--- config.mk ---
export PLATFORM = ihp-sg13g2
export DESIGN_NAME = pipeline_ctrl
export DESIGN_NICKNAME = d
export VERILOG_FILES = /design/src/rtl/pipeline_ctrl.sv
export SDC_FILE = /design/constraint.sdc
export NUM_CORES = 1
export LEC_CHECK = 0
export BUFFER_PORTS_ARGS = -buffer_cell sg13g2_buf_4
export CAP_MARGIN = 20
export CORE_UTILIZATION = 45
export CTS_BUF_LIST = sg13g2_buf_2
export DETAILED_ROUTE_END_ITERATION = 8
export PLACE_DENSITY = 0.68
export SYNTH_ARGS = -nofsm -noshare
export SYNTH_HDL_FRONTEND = slang
export SYNTH_SLANG_ARGS = --single-unit
export TNS_END_PERCENT = 1
--- constraint.sdc ---
create_clock -name clk -period 1.89 [get_ports clk]
set_input_delay 0.378 -clock clk [delete_from_list [all_inputs] [get_ports clk]]
set_output_delay 0.378 -clock clk [all_outputs]
set_load 0.05 [all_outputs]
--- src/rtl/pipeline_ctrl.sv ---
// Stall/flush sequencer for the 5-stage pipeline: hazard, branch and memory-stall
// arbitration, halt-drain FSM and a sticky memory-stall watchdog.
module pipeline_ctrl #(
  parameter int DRAIN_CYCLES   = 3,
  parameter int TIMEOUT_CYCLES = 255
) (
  input  logic       clk,
  input  logic       rst,
  input  logic [3:0] p0Addr_ID,
  input  logic [3:0] p1Addr_ID,
  input  logic       p0Used_ID,
  input  logic       p1Used_ID,
  input  logic [3:0] regAddr_ID_EX,
  input  logic       regWe_ID_EX,
  input  logic       memToReg_ID_EX,
  input  logic       branchTaken_EX,
  input  logic       hlt_ID,
  input  logic       imemRdy,
  input  logic       dmemReq_MEM,
  input  logic       dmemRdy,
  output logic       pcWe,
  output logic       we_IF_ID,
  output logic       we_ID_EX,
  output logic       we_EX_MEM,
  output logic       we_MEM_WB,
  output logic       flush_IF_ID,
  output logic       flush_ID_EX,
  output logic       halted,
  output logic       memTimeout,
  output logic [1:0] state
);

  localparam logic [1:0] ST_RUN    = 2'd0;
  localparam logic [1:0] ST_DRAIN  = 2'd1;
  localparam logic [1:0] ST_HALTED = 2'd2;

  logic [1:0] state_q, state_d;
  logic [7:0] drain_cnt_q, drain_cnt_d;
  logic [7:0] stall_cnt_q, stall_cnt_d;
  logic       halted_q, halted_d;
  logic       mem_timeout_q, mem_timeout_d;

  logic mem_stall;
  logic load_use;

  assign mem_stall = !imemRdy | (dmemReq_MEM & !dmemRdy);
  // r0 is hardwired zero, so a load targeting it never creates a dependency.
  assign load_use  = regWe_ID_EX & memToReg_ID_EX & (regAddr_ID_EX != 4'd0) &
                     ((p0Used_ID & (p0Addr_ID == regAddr_ID_EX)) |
                      (p1Used_ID & (p1Addr_ID == regAddr_ID_EX)));

  always_comb begin
    pcWe        = 1'b1;
    we_IF_ID    = 1'b1;
    we_ID_EX    = 1'b1;
    we_EX_MEM   = 1'b1;
    we_MEM_WB   = 1'b1;
    flush_IF_ID = 1'b0;
    flush_ID_EX = 1'b0;
    state_d     = state_q;
    drain_cnt_d = drain_cnt_q;
    case (state_q)
      ST_RUN: begin
        if (mem_stall) begin
          {pcWe, we_IF_ID, we_ID_EX, we_EX_MEM, we_MEM_WB} = 5'b0;
        end else if (branchTaken_EX) begin
          flush_IF_ID = 1'b1;
          flush_ID_EX = 1'b1;
        end else if (load_use) begin
          pcWe        = 1'b0;
          we_IF_ID    = 1'b0;
          flush_ID_EX = 1'b1;
        end else if (hlt_ID) begin
          pcWe        = 1'b0;
          flush_IF_ID = 1'b1;
          state_d     = ST_DRAIN;
          drain_cnt_d = 8'(DRAIN_CYCLES - 1);
        end
      end
      ST_DRAIN: begin
        // Only HLT and younger bubbles remain; let them walk out to WB.
        pcWe        = 1'b0;
        flush_IF_ID = 1'b1;
        if (mem_stall) begin
          {we_IF_ID, we_ID_EX, we_EX_MEM, we_MEM_WB} = 4'b0;
        end else if (drain_cnt_q == 8'd0) begin
          state_d = ST_HALTED;
        end else begin
          drain_cnt_d = drain_cnt_q - 8'd1;
        end
      end
      default: begin
        {pcWe, we_IF_ID, we_ID_EX, we_EX_MEM, we_MEM_WB} = 5'b0;
      end
    endcase
  end

  always_comb begin
    stall_cnt_d   = stall_cnt_q;
    mem_timeout_d = mem_timeout_q;
    if (state_q != ST_HALTED) begin
      if (mem_stall) begin
        if (stall_cnt_q != 8'hFF) stall_cnt_d = stall_cnt_q + 8'd1;
        if (stall_cnt_d == 8'(TIMEOUT_CYCLES)) mem_timeout_d = 1'b1;
      end else begin
        stall_cnt_d = 8'd0;
      end
    end
    halted_d = (state_d == ST_HALTED);
  end

  always_ff @(posedge clk) begin
    if (rst) begin
      state_q       <= ST_RUN;
      drain_cnt_q   <= 8'd0;
      stall_cnt_q   <= 8'd0;
      halted_q      <= 1'b0;
      mem_timeout_q <= 1'b0;
    end else begin
      state_q       <= state_d;
      drain_cnt_q   <= drain_cnt_d;
      stall_cnt_q   <= stall_cnt_d;
      halted_q      <= halted_d;
      mem_timeout_q <= mem_timeout_d;
    end
  end

  assign state      = state_q;
  assign halted     = halted_q;
  assign memTimeout = mem_timeout_q;

endmodule

--- ihp-sg13g2_excerpts/config.mk ---
# Excerpt of ihp-sg13g2/config.mk
# The design's config.mk overrides what is set with ?=.
export DONT_USE_CELLS += \
sg13g2_lgcp_1 \
sg13g2_sighold \
sg13g2_slgcp_1 \
sg13g2_dfrbp_2
export IO_PLACER_V ?= Metal2
export IO_PLACER_H ?= Metal3
export CORE_MARGIN ?= 17.5
export PLACE_DENSITY ?= 0.65
export MIN_ROUTING_LAYER    ?= Metal2
export MAX_ROUTING_LAYER    ?= Metal5
--- ihp-sg13g2_excerpts/tech.lef ---
# Excerpt of ihp-sg13g2/lef/sg13g2_tech.lef
LAYER Metal2
  TYPE ROUTING ;
  DIRECTION VERTICAL ;
  PITCH 0.48 ;
  WIDTH 0.20 ;
END Metal2
LAYER Metal3
  TYPE ROUTING ;
  DIRECTION HORIZONTAL ;
  PITCH 0.42 ;
  WIDTH 0.20 ;
END Metal3
LAYER Metal4
  TYPE ROUTING ;
  DIRECTION VERTICAL ;
  PITCH 0.48 ;
  WIDTH 0.20 ;
END Metal4
LAYER Metal5
  TYPE ROUTING ;
  DIRECTION HORIZONTAL ;
  PITCH 0.42 ;
  WIDTH 0.20 ;
END Metal5
# Excerpt of ihp-sg13g2/lef/sg13g2_stdcell.lef
SITE CoreSite
  CLASS CORE ;
  SIZE 0.48 BY 3.78 ;
END CoreSite
--- ihp-sg13g2_excerpts/setRC.tcl ---
# Excerpt of ihp-sg13g2/setRC.tcl
# Resistance in kohm and capacitance in pF, per um of wire. Final timing uses extracted values instead.
set_layer_rc -layer Metal2 -resistance 2.53519E-03 -capacitance 1.69121E-04
set_layer_rc -layer Metal3 -resistance 1.54329E-03 -capacitance 1.82832E-04
set_layer_rc -layer Metal4 -resistance 6.31424E-04 -capacitance 1.66454E-04
set_layer_rc -layer Metal5 -resistance 6.84051E-04 -capacitance 8.57431E-05
set_wire_rc -signal -resistance 2.07259E-03 -capacitance 1.73072E-04
set_wire_rc -clock -resistance 2.48603E-03 -capacitance 1.44812E-04
--- ihp-sg13g2_excerpts/cells.lib ---
/* Excerpt of the cell library that the flow read, with its values unchanged. Cells: for some kinds
   of gate, the type with the most instances after synthesis of the first run. It also covers part
   of the worst setup path after layout of the first run. Some of that path's arcs have their delay
   table, in full. Where several tables fit an arc's edges, the slowest sets its delay; tables that
   set no delay on this path are left out. Everything else is left out. */
/* ihp-sg13g2/lib/sg13g2_stdcell_typ_1p20V_25C.lib */
library (sg13g2_stdcell_typ_1p20V_25C) {
  delay_model : table_lookup;
  capacitive_load_unit (1,pf);
  leakage_power_unit : "1pW";
  time_unit : "1ns";
  voltage_unit : "1V";
  input_threshold_pct_fall : 50;
  input_threshold_pct_rise : 50;
  nom_temperature : 25;
  nom_voltage : 1.2;
  output_threshold_pct_fall : 50;
  output_threshold_pct_rise : 50;
  slew_lower_threshold_pct_fall : 20;
  slew_lower_threshold_pct_rise : 20;
  slew_upper_threshold_pct_fall : 80;
  slew_upper_threshold_pct_rise : 80;
  operating_conditions (sg13g2_stdcell_typ_1p20V_25C) {
    process : 1;
    temperature : 25;
    voltage : 1.2;
  }
  lu_table_template (TIMING_DELAY_7x7ds1) {
    variable_1 : input_net_transition;
    variable_2 : total_output_net_capacitance;
  }
  cell (sg13g2_a21oi_1) {
    area : 9.072;
    cell_leakage_power : 114.477;
    pin (Y) {
      direction : "output";
      function : "!((A1*A2)+B1)";
    }
    pin (A1) {
      direction : "input";
      capacitance : 0.00301392;
    }
    pin (A2) {
      direction : "input";
      capacitance : 0.00304949;
    }
    pin (B1) {
      direction : "input";
      capacitance : 0.00287829;
    }
  }
  cell (sg13g2_buf_4) {
    area : 14.5152;
    pin (X) {
      direction : "output";
      function : "A";
      timing () {
        related_pin : "A";
        timing_sense : positive_unate;
        timing_type : combinational;
        cell_fall (TIMING_DELAY_7x7ds1) {
          index_1 ("0.0186, 0.0966, 0.174, 0.3294, 0.6408, 1.263, 2.5074");
          index_2 ("0.001, 0.0936, 0.156, 0.2592, 0.432, 0.72, 1.2");
          values ( \
            "0.0624446, 0.126646, 0.162059, 0.219971, 0.3164, 0.47678, 0.744084", \
            "0.0998451, 0.165055, 0.200625, 0.258456, 0.354944, 0.515315, 0.782426", \
            "0.124525, 0.191821, 0.227359, 0.285247, 0.381483, 0.541902, 0.809068", \
            "0.159644, 0.231784, 0.267445, 0.325087, 0.421314, 0.581694, 0.848629", \
            "0.206049, 0.287523, 0.324136, 0.381138, 0.476863, 0.636349, 0.903047", \
            "0.260422, 0.356317, 0.393672, 0.451581, 0.546171, 0.704788, 0.970741", \
            "0.316414, 0.433542, 0.476436, 0.536923, 0.632485, 0.792146, 1.05667" \
          );
        }
      }
    }
    pin (A) {
      direction : "input";
      capacitance : 0.00370215;
    }
  }
  cell (sg13g2_dfrbpq_1) {
    area : 48.9888;
    cell_leakage_power : 510.516;
    pin (Q) {
      direction : "output";
      function : "IQ";
    }
    pin (CLK) {
      direction : "input";
      capacitance : 0.00276968;
    }
    pin (D) {
      direction : "input";
      capacitance : 0.00141962;
    }
    pin (RESET_B) {
      direction : "input";
      capacitance : 0.00508666;
    }
    ff (IQ,IQN) {
      clear : "RESET_B'";
      clocked_on : "CLK";
      next_state : "D";
    }
  }
  cell (sg13g2_inv_1) {
    area : 5.4432;
    cell_leakage_power : 63.0032;
    pin (Y) {
      direction : "output";
      function : "!(A)";
    }
    pin (A) {
      direction : "input";
      capacitance : 0.00286745;
    }
  }
  cell (sg13g2_nand2_1) {
    area : 7.2576;
    cell_leakage_power : 81.2456;
    pin (Y) {
      direction : "output";
      function : "!(A*B)";
    }
    pin (A) {
      direction : "input";
      capacitance : 0.00288593;
    }
    pin (B) {
      direction : "input";
      capacitance : 0.00297812;
    }
  }
  cell (sg13g2_nand4_1) {
    area : 10.8864;
    pin (Y) {
      direction : "output";
      function : "!(A*B*C*D)";
      timing () {
        related_pin : "C";
        timing_sense : negative_unate;
        timing_type : combinational;
        cell_fall (TIMING_DELAY_7x7ds1) {
          index_1 ("0.0186, 0.0966, 0.174, 0.3294, 0.6408, 1.263, 2.5074");
          index_2 ("0.001, 0.0234, 0.039, 0.0648, 0.108, 0.18, 0.3");
          values ( \
            "0.0791897, 0.257114, 0.379621, 0.581898, 0.920276, 1.48483, 2.42468", \
            "0.10484, 0.287102, 0.410026, 0.612881, 0.951772, 1.51633, 2.45636", \
            "0.122763, 0.31317, 0.436788, 0.639716, 0.978718, 1.5433, 2.48382", \
            "0.149237, 0.359991, 0.487556, 0.692292, 1.03187, 1.59691, 2.53813", \
            "0.184844, 0.43981, 0.57861, 0.793643, 1.13878, 1.70466, 2.64554", \
            "0.231357, 0.56474, 0.728882, 0.968928, 1.3381, 1.91894, 2.86522", \
            "0.305536, 0.750595, 0.96008, 1.24848, 1.67121, 2.30329, 3.28792" \
          );
        }
      }
    }
    pin (A) {
      direction : "input";
      capacitance : 0.00287103;
    }
    pin (B) {
      direction : "input";
      capacitance : 0.00301034;
    }
    pin (C) {
      direction : "input";
      capacitance : 0.00302907;
    }
    pin (D) {
      direction : "input";
      capacitance : 0.00299934;
    }
  }
  cell (sg13g2_o21ai_1) {
    area : 9.072;
    cell_leakage_power : 126.64;
    pin (Y) {
      direction : "output";
      function : "!((A1+A2)*B1)";
    }
    pin (A1) {
      direction : "input";
      capacitance : 0.00337155;
    }
    pin (A2) {
      direction : "input";
      capacitance : 0.0033406;
    }
    pin (B1) {
      direction : "input";
      capacitance : 0.00320963;
    }
  }
  cell (sg13g2_xor2_1) {
    area : 14.5152;
    pin (X) {
      direction : "output";
      function : "(A^B)";
      timing () {
        related_pin : "B";
        timing_sense : positive_unate;
        timing_type : combinational;
        when : "!A";
        cell_fall (TIMING_DELAY_7x7ds1) {
          index_1 ("0.0186, 0.0966, 0.174, 0.3294, 0.6408, 1.263, 2.5074");
          index_2 ("0.001, 0.0234, 0.039, 0.0648, 0.108, 0.18, 0.3");
          values ( \
            "0.0809645, 0.141876, 0.177067, 0.234528, 0.330408, 0.490294, 0.756544", \
            "0.112178, 0.174534, 0.210026, 0.267472, 0.363279, 0.522967, 0.78912", \
            "0.133433, 0.197358, 0.233275, 0.290774, 0.386687, 0.546587, 0.812502", \
            "0.163567, 0.230612, 0.266597, 0.324382, 0.420676, 0.5805, 0.846538", \
            "0.203263, 0.277128, 0.313833, 0.37142, 0.467291, 0.6271, 0.893498", \
            "0.253888, 0.337879, 0.376417, 0.43392, 0.530161, 0.689753, 0.955462", \
            "0.313236, 0.417072, 0.460775, 0.52154, 0.618794, 0.779204, 1.04564" \
          );
        }
      }
    }
    pin (A) {
      direction : "input";
      capacitance : 0.00574527;
    }
    pin (B) {
      direction : "input";
      capacitance : 0.00513561;
    }
  }
}
* After elaboration in Yosys (flattened, before gate mapping)
Index checks and enable logic that the tools add are counted.
Word-level totals: register bits 20, output and inout port bits 11, word-level logic and storage cells 75
Cells by class: add/subtract/negate cells 2, eq/ne operators 13, multiplexer cells 38, bitwise operators 8, reductions and logical operators 9
Operators by type and width (count):
- 2-to-1 mux 8 bit | 10
- 2-to-1 mux 1 bit | 18
- case mux 8 bit (2 select lines) | 1
- inequality test 2 bit, second input constant | 7
- 2-to-1 mux 2 bit | 6
- adder 8 x 1 -> 8 bit, second input constant | 1
- equality test 4 bit | 2
- equality test 8 bit, second input constant | 1
- zero test 8 bit | 1
- inequality test 8 bit, second input constant | 1
- subtractor 8 x 1 -> 8 bit, second input constant | 1
- AND reduction 7 bit | 1
- AND 1 bit | 6
- case mux 1 bit (2 select lines) | 2
- case mux 2 bit (2 select lines) | 1
- nonzero test 4 bit | 1
- AND reduction 3 bit | 1
- equality test 2 x 1 -> 1 bit, second input constant | 1
- equality test 2 bit, second input constant | 1
- zero test 1 bit | 2
- zero test 2 bit | 1
- bitwise OR 1 bit | 2
- nonzero test 2 bit | 1
- OR reduction 2 bit | 1

* Logic depth before layout (Yosys ltp)
Gate-level depths: netlist of the first run.
depth after elaboration 9, gate-level depth with buffers 6, gate-level depth less buffers 5

* Worst setup path after synthesis of the first run
OpenSTA, ideal clock, no wires.
path kind input-to-output, from input port dmemRdy, to output port flush_IF_ID, arrival 1570 ps, required time 1512 ps, path slack -58 ps, stages on the path 5, buffers on the path 0, cell sequence nand2b_1 nand2_2 nor2_1 nand2_1 o21ai_1
On the way: cells in the longest elaborated chain, start to end 5
RTL lines:
- start: declaration | line 20 | input logic dmemRdy,
- zero test 1 bit | line 46 | assign mem_stall = !imemRdy | (dmemReq_MEM & !dmemRdy);
- AND 1 bit | line 46
- bitwise OR 1 bit | line 46
- 2-to-1 mux 1 bit | line 64 | if (mem_stall) begin
- case mux 1 bit (2 select lines) | line 62 | case (state_q)
- end: declaration | line 26 | output logic flush_IF_ID,
Every way passes these cells.

* Worst setup path in the final report of the first run
from input port regAddr_ID_EX[0], to output port pcWe
On the way: cells in the longest elaborated chain, start to end 8, elaborated cells between the ends (all ways) 12
RTL lines:
- start: declaration | line 13 | input logic [3:0] regAddr_ID_EX,
- equality test 4 bit (on tied branches) | line 49, 50
- AND 1 bit (on tied branches) | line 49, 50
- bitwise OR 1 bit | line 49 | ((p0Used_ID & (p0Addr_ID == regAddr_ID_EX)) |
- AND 1 bit (*) | line 48 | assign load_use = regWe_ID_EX & memToReg_ID_EX & (regAddr_ID_EX != 4'd0) &
- 2-to-1 mux 1 bit (*) | line 69 | end else if (load_use) begin
- 2-to-1 mux 1 bit (*) | line 66 | end else if (branchTaken_EX) begin
- 2-to-1 mux 1 bit (*) | line 64
- 2-to-1 mux 1 bit (*) | line 62
- end: declaration | line 21 | output logic pcWe,
Mark *: on every way between the ends. The rest lies on a longest branch, timed or not.

* Use of the excerpt's cells after synthesis of the first run
Cells by type:
- dfrbpq_1 | count 20, total area 979.8 sq um
- o21ai_1 | count 16, total area 145.2 sq um
- a21oi_1 | count 12, total area 108.9 sq um
- inv_1 | count 12, total area 65.3 sq um
- nand2_1 | count 11, total area 79.8 sq um
- xor2_1 | count 4, total area 58.1 sq um
- nand4_1 | count 3, total area 32.7 sq um
- types not in the excerpt (24) | count 90, total area 963.3 sq um
- all cells | count 168, total area 2433.0 sq um

* Slew, load and delay along the final worst setup path of the first run
With extracted wires. A load is pins plus wire; the timer also models wire resistance, so a delay can differ from the table's value at that load.
Launch: path kind input-to-output, arrival at the input port 0.3780 ns
Arcs:
- buf_4 | timing arc A->X, edge in and out fall->fall, wire delay to the input 0.0001 ns, slew at the input 0.0002 ns, fanout 3, output load 0.0191 pF, cell delay 0.0660 ns
- xor2_1 | timing arc B->X, edge in and out fall->fall, wire delay to the input 0.0002 ns, slew at the input 0.0280 ns, fanout 1, output load 0.0052 pF, cell delay 0.0962 ns
- nor4_1 | timing arc C->Y, edge in and out fall->rise, wire delay to the input 0.0000 ns, slew at the input 0.0520 ns, fanout 2, output load 0.0088 pF, cell delay 0.2012 ns
- nand4_1 | timing arc C->Y, edge in and out rise->fall, wire delay to the input 0.0001 ns, slew at the input 0.2012 ns, fanout 4, output load 0.0155 pF, cell delay 0.2532 ns
- nand3b_1 | timing arc C->Y, edge in and out fall->rise, wire delay to the input 0.0002 ns, slew at the input 0.2080 ns, fanout 1, output load 0.0044 pF, cell delay 0.1004 ns
- a21oi_1 | timing arc A2->Y, edge in and out rise->fall, wire delay to the input 0.0000 ns, slew at the input 0.0732 ns, fanout 1, output load 0.0040 pF, cell delay 0.0772 ns
- buf_4 | timing arc A->X, edge in and out fall->fall, wire delay to the input 0.0000 ns, slew at the input 0.0480 ns, fanout 1, output load 0.0548 pF, cell delay 0.1135 ns
At the end point: arrival 1.2872 ns, required time 1.5120 ns, path slack 0.2248 ns

==> out/qor.yml, run 1 <==
routing:
  number_of_optimization_iterations_in_the_first_detailed_route_pass: 4
  drt-vias-per-instance: 6.156
  wl_per_cell_um: 22.27
  postRouteWirelength_mm: 4.988
  num_vias: 1379
  metal3_length_mm: 2.447
  remaining_drc_errors: 0
  metal4WireLength_um: 110
  initialDrtViolationCount: 92
  routedLengthmetal2_mm: 2.431
  antenna_violation_net_count_after_detailed_routing: 0
worst_setup_path:
  endpoint_of_the_worst_setup_timing_path: "pcWe"
  wp_data_required_ns: 1.51
  crit_arrival_ns: 1.29
  timing.critical_path.from: "regAddr_ID_EX[0]"
  critical_path_peak_fanout: 4
  worst_r2r_startpoint: "state[1]$_SDFF_PP0_"
  timing.reg2reg.setup_slack_ns: 0.47
  worst_r2r_endpoint: "drain_cnt_q[6]$_SDFFE_PP0P_"
  setup.worst_path.class: "input pin to output port"
  crit_path_start_kind: "input pin"
  endpoint_kind: "output port"
  worst-r2r-cell-count: 5
grt:
  grt_pass1_wl_mm: 8.157
  grt_pass1_vias: 1397
  groute.usage.overall_pct: 6.145
  grt_max_degree: 9
  grt_antenna_before_repair: 0
  grt-ovfl-total: 0
sta:
  tns_ns: 0
  timing.final.crit_share_pct: 88.10
  pnr_worst_setup_slack_ns: 0.2248
  worstMarginPinSlew_ns: 0.3745
  slew_violations: 0
  fin_skew_ns: 0.009761
  layout_min_cycle_time_ns: 1.665
  drv_fanout: 0
  grt_setup_unrepaired: "no"
  timing.max_slew.rel_slack_pct: 85.06
  report.final.hold_viol_count: 0
  fmaxAchievable_ghz: 0.6005
  report.final.setup_viol: 0
power:
  leakage_nw: 151.0
  vdd_ir_drop_max_mv: 1.963
  p_per_area_nw_per_um2: 279.2
run_status:
  run_status: "completed"
finish:
  post-route-cell-area_um2: 3072
  layout.cells.most_common_list: "33 x sg13g2_buf_4, 20 x sg13g2_dfrbpq_1, 20 x sg13g2_tiehi, 16 x sg13g2_o21ai_1"
  nets: 249
  layout.cells.most_common: "sg13g2_buf_4"
  final_layout_size_suffix_gt1_share_pct: 18.75
  area.growth.synth_to_final_pct: 26.25
  diodes: 0
clock_network:
  cts-root-buf: "sg13g2_buf_2"
  post_cts.repair.setup_buffers: 0
  insertion_delay_ns: 0.20
  tritoncts: "built"
  clkSlewWorstSetupHoldPaths_ns: 0.06
  cts_hold_buffers: 0
  htree_num_levels: 2
  clkSinkCount: 20
  numCtsBuffers: 5
  cts_max_path_buffers: 2
  ctsResizeCount: 0
job:
  max_cap_violations: 0
logic_synthesis:
  synth.top_cell.area_share_pct: 40.27
  synth.area.top_cells: "sg13g2_dfrbpq_1 40%, sg13g2_o21ai_1 6.0%, sg13g2_nand3b_1 4.7%"
  synth_area_leader_cell: "sg13g2_dfrbpq_1"
  ys_seq_area_share_pct: 40.27
  synth-main-ff-cell: "sg13g2_dfrbpq_1"
  ys.warnings.count: 1
  synth.ff_latch_count: 20
  post_synth_inst_count: 168
  netlist_area_um2: 2433
  yosys.cell_types.count: 31
  post_synth.cell_area_avg_um2: 14.48
floorplan:
  die_height_um: 108.5
  tap-cell-count: 0
  core_region_area_um2: 5240
  std_cell_rows: 19
  initial_core_util_pct: 46.43
  die_span_x_um: 108.5
  ioPinCount: 34
  die-area_um2: 11780
placed_design:
  place_hpwl_mm: 3.990
  dpl_worst_slack_ns: 0.2340
  portBuffers: 33
  finalWeightedCongestion: 0.6026
  place_area_um2: 3026
min_path:
  min_path_type: "register to register"
==> flip-flops by register name, indices dropped and copies added, names as in the netlist <==
register,flops
drain_cnt_q,8
stall_cnt_q,8
state,2
halted,1
memTimeout,1
==> routing by layer <==
layer   up-vias  global-route usage (%)  share of wire, %
Metal3       31                   10.38                49
Metal4        0                 0.08130               2.2
Metal2      637                   14.67                49
Metal1      711                       -                 -
Metal5        -                       0                 0
==> power by group <==
group / internal [mW] / switching [mW]
registers: 0.576 / 0.00395
clock network: 0.0528 / 0.0944
logic: 0.0588 / 0.0716
total: 0.687 / 0.170
==> logic make-up after synthesis <==
family / Yosys count / synth area share [%]
mux: 1 / 0.7458
buf+inv: 19 / 5.593
other cells: 1 / 0.2983
simple gates: 82 / 33.19
compound gates: 40 / 16.92
xor+xnor: 5 / 2.983
flops: 20 / 40.27
==> worst max-delay path: stages <==
cell	delay, ns
sg13g2_buf_4	0.07
sg13g2_xor2_1	0.10
sg13g2_nor4_1	0.20
sg13g2_nand4_1	0.25
sg13g2_nand3b_1	0.10
sg13g2_a21oi_1	0.08
sg13g2_buf_4	0.11
==> stage by stage <==
step / hold WS, ns / util, % / power, mW / instances
finish: 0.3065 / 58.62 / 0.8576 / 224
global route: 0.3307 / 58.62 / 0.8877 / 224
CTS: 0.3067 / 58.62 / 0.8594 / 224
detailed placement: 0.2899 / 57.76 / 0.7190 / 219
global placement: 0.2812 / 57.76 / 0.7162 / 219
floorplan: 0.2719 / - / 0.6632 / 187
==> worst min path at each step <==
stage                           startpoint                     endpoint  slack, ns  cells past startpoint
6_report           memTimeout$_SDFFE_PP0P_      memTimeout$_SDFFE_PP0P_       0.31                      2
5_1_grt            memTimeout$_SDFFE_PP0P_      memTimeout$_SDFFE_PP0P_       0.33                      2
4_1_cts            memTimeout$_SDFFE_PP0P_      memTimeout$_SDFFE_PP0P_       0.31                      2
3_5_place_dp       memTimeout$_SDFFE_PP0P_      memTimeout$_SDFFE_PP0P_       0.29                      2
3_3_place_gp       memTimeout$_SDFFE_PP0P_      memTimeout$_SDFFE_PP0P_       0.28                      2
2_1_floorplan  stall_cnt_q[2]$_SDFFE_PP0P_  stall_cnt_q[2]$_SDFFE_PP0P_       0.27                      2
==> synthesized netlist by cell type (2+ instances only) <==
library cell and instances:
sg13g2_a21oi_1 12, sg13g2_nor4_1 3, sg13g2_inv_1 12, sg13g2_nor2_1 9, sg13g2_nand2b_1 5, sg13g2_a221oi_1 7
sg13g2_nor3_1 8, sg13g2_nand3b_1 9, sg13g2_or2_1 3, sg13g2_xor2_1 4, sg13g2_nand4_1 3, sg13g2_nand2_1 11
sg13g2_and3_1 2, sg13g2_buf_2 2, sg13g2_a22oi_1 4, sg13g2_dfrbpq_1 20, sg13g2_nand3_1 9, sg13g2_buf_1 4
sg13g2_o21ai_1 16, sg13g2_and2_1 3, sg13g2_and4_1 4, sg13g2_nor2b_1 9
==> cell type report <==
| type | count | area [um2] |
|---|---|---|
| fill | 286 | 2168 |
| sequential | 20 | 979.8 |
| inverter | 12 | 65.32 |
| timing repair buffer | 39 | 522.5 |
| clock buffer | 5 | 45.36 |
| multi-input combinational | 128 | 1314 |
| tie | 20 | 145.2 |
(Power assumes the default switching activity.)
==> run 2, diff against run 1 <==
==> constraint.sdc (replaced) <==
create_clock -name clk -period 1.89 [get_ports clk]
set_input_delay 0.189 -clock clk [delete_from_list [all_inputs] [get_ports clk]]
set_output_delay 0.189 -clock clk [all_outputs]
set_load 0.05 [all_outputs]
==> out/qor.yml, run 2 (synthesis gave the netlist of run 1 again) <==
min_path:
  min_path_type: "input pin to register"
  hold_path_startpoint: "rst"
sta:
  layout_min_cycle_time_ns: 1.365
  worstMarginPinSlew_ns: 0.3194
  drv_fanout: 0
  tns_ns: 0
  timing.final.crit_share_pct: 72.22
  whs_ns: 0.2366
  report.final.setup_viol: 0
  grt_setup_unrepaired: "no"
  pnr_worst_setup_slack_ns: 0.5250
  fin_skew_ns: 0.01044
  slew_violations: 0
  fmaxAchievable_ghz: 0.7326
  report.final.hold_viol_count: 0
  timing.max_slew.rel_slack_pct: 87.26
worst_setup_path:
  worst_r2r_startpoint: "drain_cnt_q[1]$_SDFFE_PP0P_"
  endpoint_kind: "output port"
  setup.worst_path.class: "input pin to output port"
  critical_path_peak_fanout: 4
  cp_cell_sequence: "buf_4 -> xor2_1 -> nor4_1 -> nand4_1 -> nand2_1 -> o21ai_1 -> buf_4"
  crit_arrival_ns: 1.18
  timing.critical_path.from: "regAddr_ID_EX[0]"
  critical-path-max-stage-delay_ns: 0.28
  crit_top_cell: "sg13g2_buf_4"
  crit_path_start_kind: "input pin"
  wp_data_required_ns: 1.70
  slowest_cell_on_the_critical_path: "sg13g2_nand4_1"
grt:
  gr-usage-metal4_pct: 0
  grt_max_degree: 9
  gr-usage-metal2_pct: 14.23
  grt-ovfl-total: 0
  grt_pass1_vias: 1321
  grt_antenna_before_repair: 0
  groute.usage.overall_pct: 5.756
  grt_pass1_wl_mm: 7.653
  use_metal3_pct: 9.427
  grt_busiest_layer: "Metal2"
clock_network:
  clkSinkCount: 20
  cts_max_path_buffers: 2
  insertion_delay_ns: 0.20
  clkSlewWorstSetupHoldPaths_ns: 0.06
  cts_hold_buffers: 0
  cts-root-buf: "sg13g2_buf_2"
  tritoncts: "built"
  htree_num_levels: 2
  post_cts.repair.setup_buffers: 0
  ctsResizeCount: 0
  numCtsBuffers: 5
floorplan:
  core_region_area_um2: 5240
  initial_core_util_pct: 46.43
  std_cell_rows: 19
  tap-cell-count: 0
  ioPinCount: 34
  die_height_um: 108.5
  die-area_um2: 11780
  die_span_x_um: 108.5
placed_design:
  dpl_worst_slack_ns: 0.5349
  place_area_um2: 3023
  portBuffers: 33
  place_hpwl_mm: 3.952
  finalWeightedCongestion: 0.5695
  numPlacedInstances: 219
power:
  leakage_nw: 152.5
  cell_internal_pwr_mw: 0.6879
  p_per_area_nw_per_um2: 276.9
  seq_power_share_pct: 68.3
  vdd_ir_drop_max_mv: 1.796
  share_comb_of_total_power_pct: 15.3
  fin_total_pwr_mw: 0.8496
  switchingPower_mw: 0.1616
  clkPwrFrac_pct: 16.4
  p_sw_share_pct: 19.02
routing:
  antenna_violation_net_count_after_detailed_routing: 0
  num_vias: 1365
  number_of_optimization_iterations_in_the_first_detailed_route_pass: 4
  postRouteWirelength_mm: 4.817
  drt-vias-per-instance: 6.094
  remaining_drc_errors: 0
  initialDrtViolationCount: 48
  wl_per_cell_um: 21.50
finish:
  diodes: 0
  layout.cells.most_common_list: "33 x sg13g2_buf_4, 20 x sg13g2_dfrbpq_1, 20 x sg13g2_tiehi, 16 x sg13g2_o21ai_1"
  final_layout_size_suffix_gt1_share_pct: 18.30
  layout.cells.most_common: "sg13g2_buf_4"
  nets: 249
  area.growth.synth_to_final_pct: 26.10
  utilization_pct: 58.55
  fillers: 288
  fin_cells: 224
  post-route-cell-area_um2: 3068
run_status:
  run_status: "completed"
job:
  max_cap_violations: 0
## run 2: cell count changes in the layout (fill, tap and decap cells not counted)
cell | before | now
sg13g2_nor2_2 | 1 | 0
sg13g2_nor2_1 | 8 | 9
## run 2: routing by layer
| layer | wire length [um] | up-vias |
|---|---|---|
| Metal1 | - | 716 |
| Metal2 | 2415 | 618 |
| Metal3 | 2280 | 31 |
| Metal4 | 121 | 0 |
| Metal5 | 0 | - |
## run 2: path summary, 6_finish.rpt
check | cells after the start | slack, ns | to
worst max-delay path | 7 | 0.52 | flush_IF_ID
worst min-delay path | 4 | 0.24 | drain_cnt_q[7]$_SDFFE_PP0P_
worst max register to register | 5 | 0.56 | drain_cnt_q[4]$_SDFFE_PP0P_
worst min register to register | 2 | 0.29 | memTimeout$_SDFFE_PP0P_
## run 2: area by class of cell
type	count	area, um2	share of cell area, %
clock buffers	5	45.36	1.478
inverters	12	65.32	2.129
multi-input cells	128	1310	42.70
flip-flops and latches	20	979.8	31.93
tie cells	20	145.2	4.731
repair buffers	39	522.5	17.03
## run 2: power groups by stage
stage / Sequential, mW / Combinational (mW) / Clock [mW]
floorplan: 0.592 / 0.0705 / 0
global placement: 0.590 / 0.127 / 0
detailed placement: 0.590 / 0.129 / 0
CTS: 0.580 / 0.130 / 0.147
global route: 0.579 / 0.140 / 0.161
finish: 0.580 / 0.130 / 0.139
## run 2: critical path, delay by kind of cell
| family | cells | cell delay, ns |
|---|---|---|
| compound gates | 1 | 0.09 |
| simple gates | 3 | 0.61 |
| xor+xnor | 1 | 0.09 |
| buf+inv | 2 | 0.18 |
==> run 3, diff against run 2 <==
--- a/config.mk
+++ b/config.mk
@@ -5,6 +5,7 @@
 export SDC_FILE = /design/constraint.sdc
 export NUM_CORES = 1
 export LEC_CHECK = 0
+export ABC_AREA = 1
 export BUFFER_PORTS_ARGS = -buffer_cell sg13g2_buf_4
 export CAP_MARGIN = 20
 export CORE_UTILIZATION = 45
==> constraint.sdc (replaced) <==
create_clock -name clk -period 1.31 [get_ports clk]
set_input_delay 0.131 -clock clk [delete_from_list [all_inputs] [get_ports clk]]
set_output_delay 0.131 -clock clk [all_outputs]
set_load 0.05 [all_outputs]
==> out/qor.yml, run 3 <==
logic_synthesis:
  ys_seq_area_share_pct: 39.27
  ys.warnings.count: 1
  yosys.cell_types.count: 27
  synth.area.top_cells: "sg13g2_dfrbpq_1 39%, sg13g2_nand2_1 9.9%, sg13g2_a21oi_1 9.5%"
  synth-main-ff-cell: "sg13g2_dfrbpq_1"
  synth.top_cell.area_share_pct: 39.27
  netlist_area_um2: 2495
  yosys.cell_count.top_type: "sg13g2_nand2_1"
  synth_area_leader_cell: "sg13g2_dfrbpq_1"
  post_synth_inst_count: 196
  yosys-top-cells-count: "34 x sg13g2_nand2_1, 26 x sg13g2_a21oi_1, 25 x sg13g2_inv_1, 23 x sg13g2_nor2_1, 20 x sg13g2_dfrbpq_1"
  synth.ff_latch_count: 20
  post_synth.cell_area_avg_um2: 12.73
power:
  clkPwrFrac_pct: 16.3
  p_sw_share_pct: 19.53
  seq_power_share_pct: 68.0
  share_comb_of_total_power_pct: 15.7
  fin_total_pwr_mw: 1.234
  cell_internal_pwr_mw: 0.9929
  vdd_ir_drop_max_mv: 3.191
  switchingPower_mw: 0.2410
  leakage_nw: 144.9
  p_per_area_nw_per_um2: 382.5
clock_network:
  insertion_delay_ns: 0.19
  clkSlewWorstSetupHoldPaths_ns: 0.06
  cts_hold_buffers: 0
  htree_num_levels: 2
  tritoncts: "built"
  cts_max_path_buffers: 2
  cts-root-buf: "sg13g2_buf_2"
  clkSinkCount: 20
  numCtsBuffers: 5
finish:
  layout.cells.most_common_list: "34 x sg13g2_nand2_1, 33 x sg13g2_buf_4, 26 x sg13g2_a21oi_1, 24 x sg13g2_inv_1, 22 x sg13g2_nor2_1"
  utilization_pct: 60.77
  final_layout_size_suffix_gt1_share_pct: 25.19
  multiInputGateArea_um2: 1332
  diodes: 0
  layout.cells.most_common: "sg13g2_nand2_1"
  nets: 287
  post-route-cell-area_um2: 3226
  fillers: 298
  register_area_um2: 983.4
  area.growth.synth_to_final_pct: 29.31
sta:
  report.final.hold_viol_count: 0
  layout_min_cycle_time_ns: 1.224
  report.final.setup_viol: 0
  grt_setup_unrepaired: "yes"
  timing.max_slew.rel_slack_pct: 88.72
  pnr_worst_setup_slack_ns: 0.08556
  fmaxAchievable_ghz: 0.8167
  worstMarginPinSlew_ns: 0.2829
  fin_skew_ns: 0.006273
  slew_violations: 0
  drv_fanout: 0
  timing.final.crit_share_pct: 93.47
run_status:
  run_status: "completed"
worst_setup_path:
  crit_path_start_kind: "register"
  endpoint_kind: "register"
  crit_arrival_ns: 1.30
  critical_path_peak_fanout: 7
  wp_data_required_ns: 1.39
  setup.worst_path.class: "register to register"
job:
  max_cap_violations: 0
grt:
  grt_antenna_before_repair: 0
  grt_pass1_wl_mm: 7.380
  grt_max_degree: 9
  grt_pass1_vias: 1315
  groute.usage.overall_pct: 5.466
  grt-ovfl-total: 0
floorplan:
  die_span_x_um: 109.5
  die_height_um: 109.5
  std_cell_rows: 19
  die-area_um2: 11980
  core_region_area_um2: 5309
  ioPinCount: 34
  tap-cell-count: 0
  initial_core_util_pct: 46.99
routing:
  remaining_drc_errors: 0
  number_of_optimization_iterations_in_the_first_detailed_route_pass: 4
  postRouteWirelength_mm: 4.463
  antenna_violation_net_count_after_detailed_routing: 0
  initialDrtViolationCount: 54
  drt-vias-per-instance: 4.989
  num_vias: 1307
  wl_per_cell_um: 17.03
placed_design:
  place_hpwl_mm: 3.724
  finalWeightedCongestion: 0.5213
  place_area_um2: 3152
  portBuffers: 33
  dpl_worst_slack_ns: 0.09322
min_path:
  min_path_type: "input pin to register"
## run 3: worst max-delay path, stage by stage, from the launching register on
cell,delay [ns]
sg13g2_dfrbpq_1,0.21
sg13g2_nand3_1,0.12
sg13g2_nor2b_2,0.11
sg13g2_nand3_1,0.15
sg13g2_nor2_2,0.10
sg13g2_nand2_2,0.15
sg13g2_nand2b_2,0.06
sg13g2_nand2_2,0.06
sg13g2_nor2_2,0.06
sg13g2_a21oi_2,0.06
sg13g2_nor2_2,0.04
## run 3: power by group through the flow
stage	sequential, mW	combinational, mW	clock (mW)
6_report	0.839	0.194	0.201
5_1_grt	0.837	0.214	0.237
4_1_cts	0.837	0.192	0.214
3_5_place_dp	0.853	0.191	0
3_3_place_gp	0.852	0.190	0
2_1_floorplan	0.857	0.106	0
## run 3: cell type report
cell class                 instances  area share, %
tie                               20          4.499
clock buffer                       5          1.406
inverter                          26          4.499
sequential                        20          30.48
multi-input combinational        145          41.28
timing repair buffer              46          17.83
## run 3: metal layers
| metal | GRT usage [%] | up-vias | routed length (um) |
|---|---|---|---|
| Metal4 | 0 | 0 | 44 |
| Metal3 | 8.289 | 6 | 1810 |
| Metal5 | 0 | - | 0 |
| Metal2 | 14.41 | 544 | 2608 |
| Metal1 | - | 757 | - |
## run 3: final timing paths
path / startpoint / cells after the start / slack, ns / to
worst max-delay path: stall_cnt_q[2]$_SDFFE_PP0P_ / 10 / 0.09 / memTimeout$_SDFFE_PP0P_
worst min-delay path: rst / 2 / 0.09 / memTimeout$_SDFFE_PP0P_
worst max register to register: stall_cnt_q[2]$_SDFFE_PP0P_ / 10 / 0.09 / memTimeout$_SDFFE_PP0P_
worst min register to register: memTimeout$_SDFFE_PP0P_ / 2 / 0.30 / memTimeout$_SDFFE_PP0P_
## run 3: kinds of logic after synthesis
group / count (synthesis) / share of synthesized area [%]
other cells: 1 / 0.2909
flops: 20 / 39.27
compound gates: 38 / 14.54
simple gates: 100 / 34.33
xor+xnor: 7 / 4.073
buf+inv: 30 / 7.491
## run 3: timing repair
action,4_1_cts,5_1_grt
resized for setup,0,5
setup buffers,0,2
endpoints found under the setup margin,0,11
## run 3: per-stage QoR
step                cells  hold slack, ns   TNS, ns
floorplan             215          0.2720         0
detailed placement    255          0.2828         0
global route          262         0.07236  -0.02840
CTS                   260         0.07751         0
finish                262         0.08587         0
global placement      255          0.2779         0
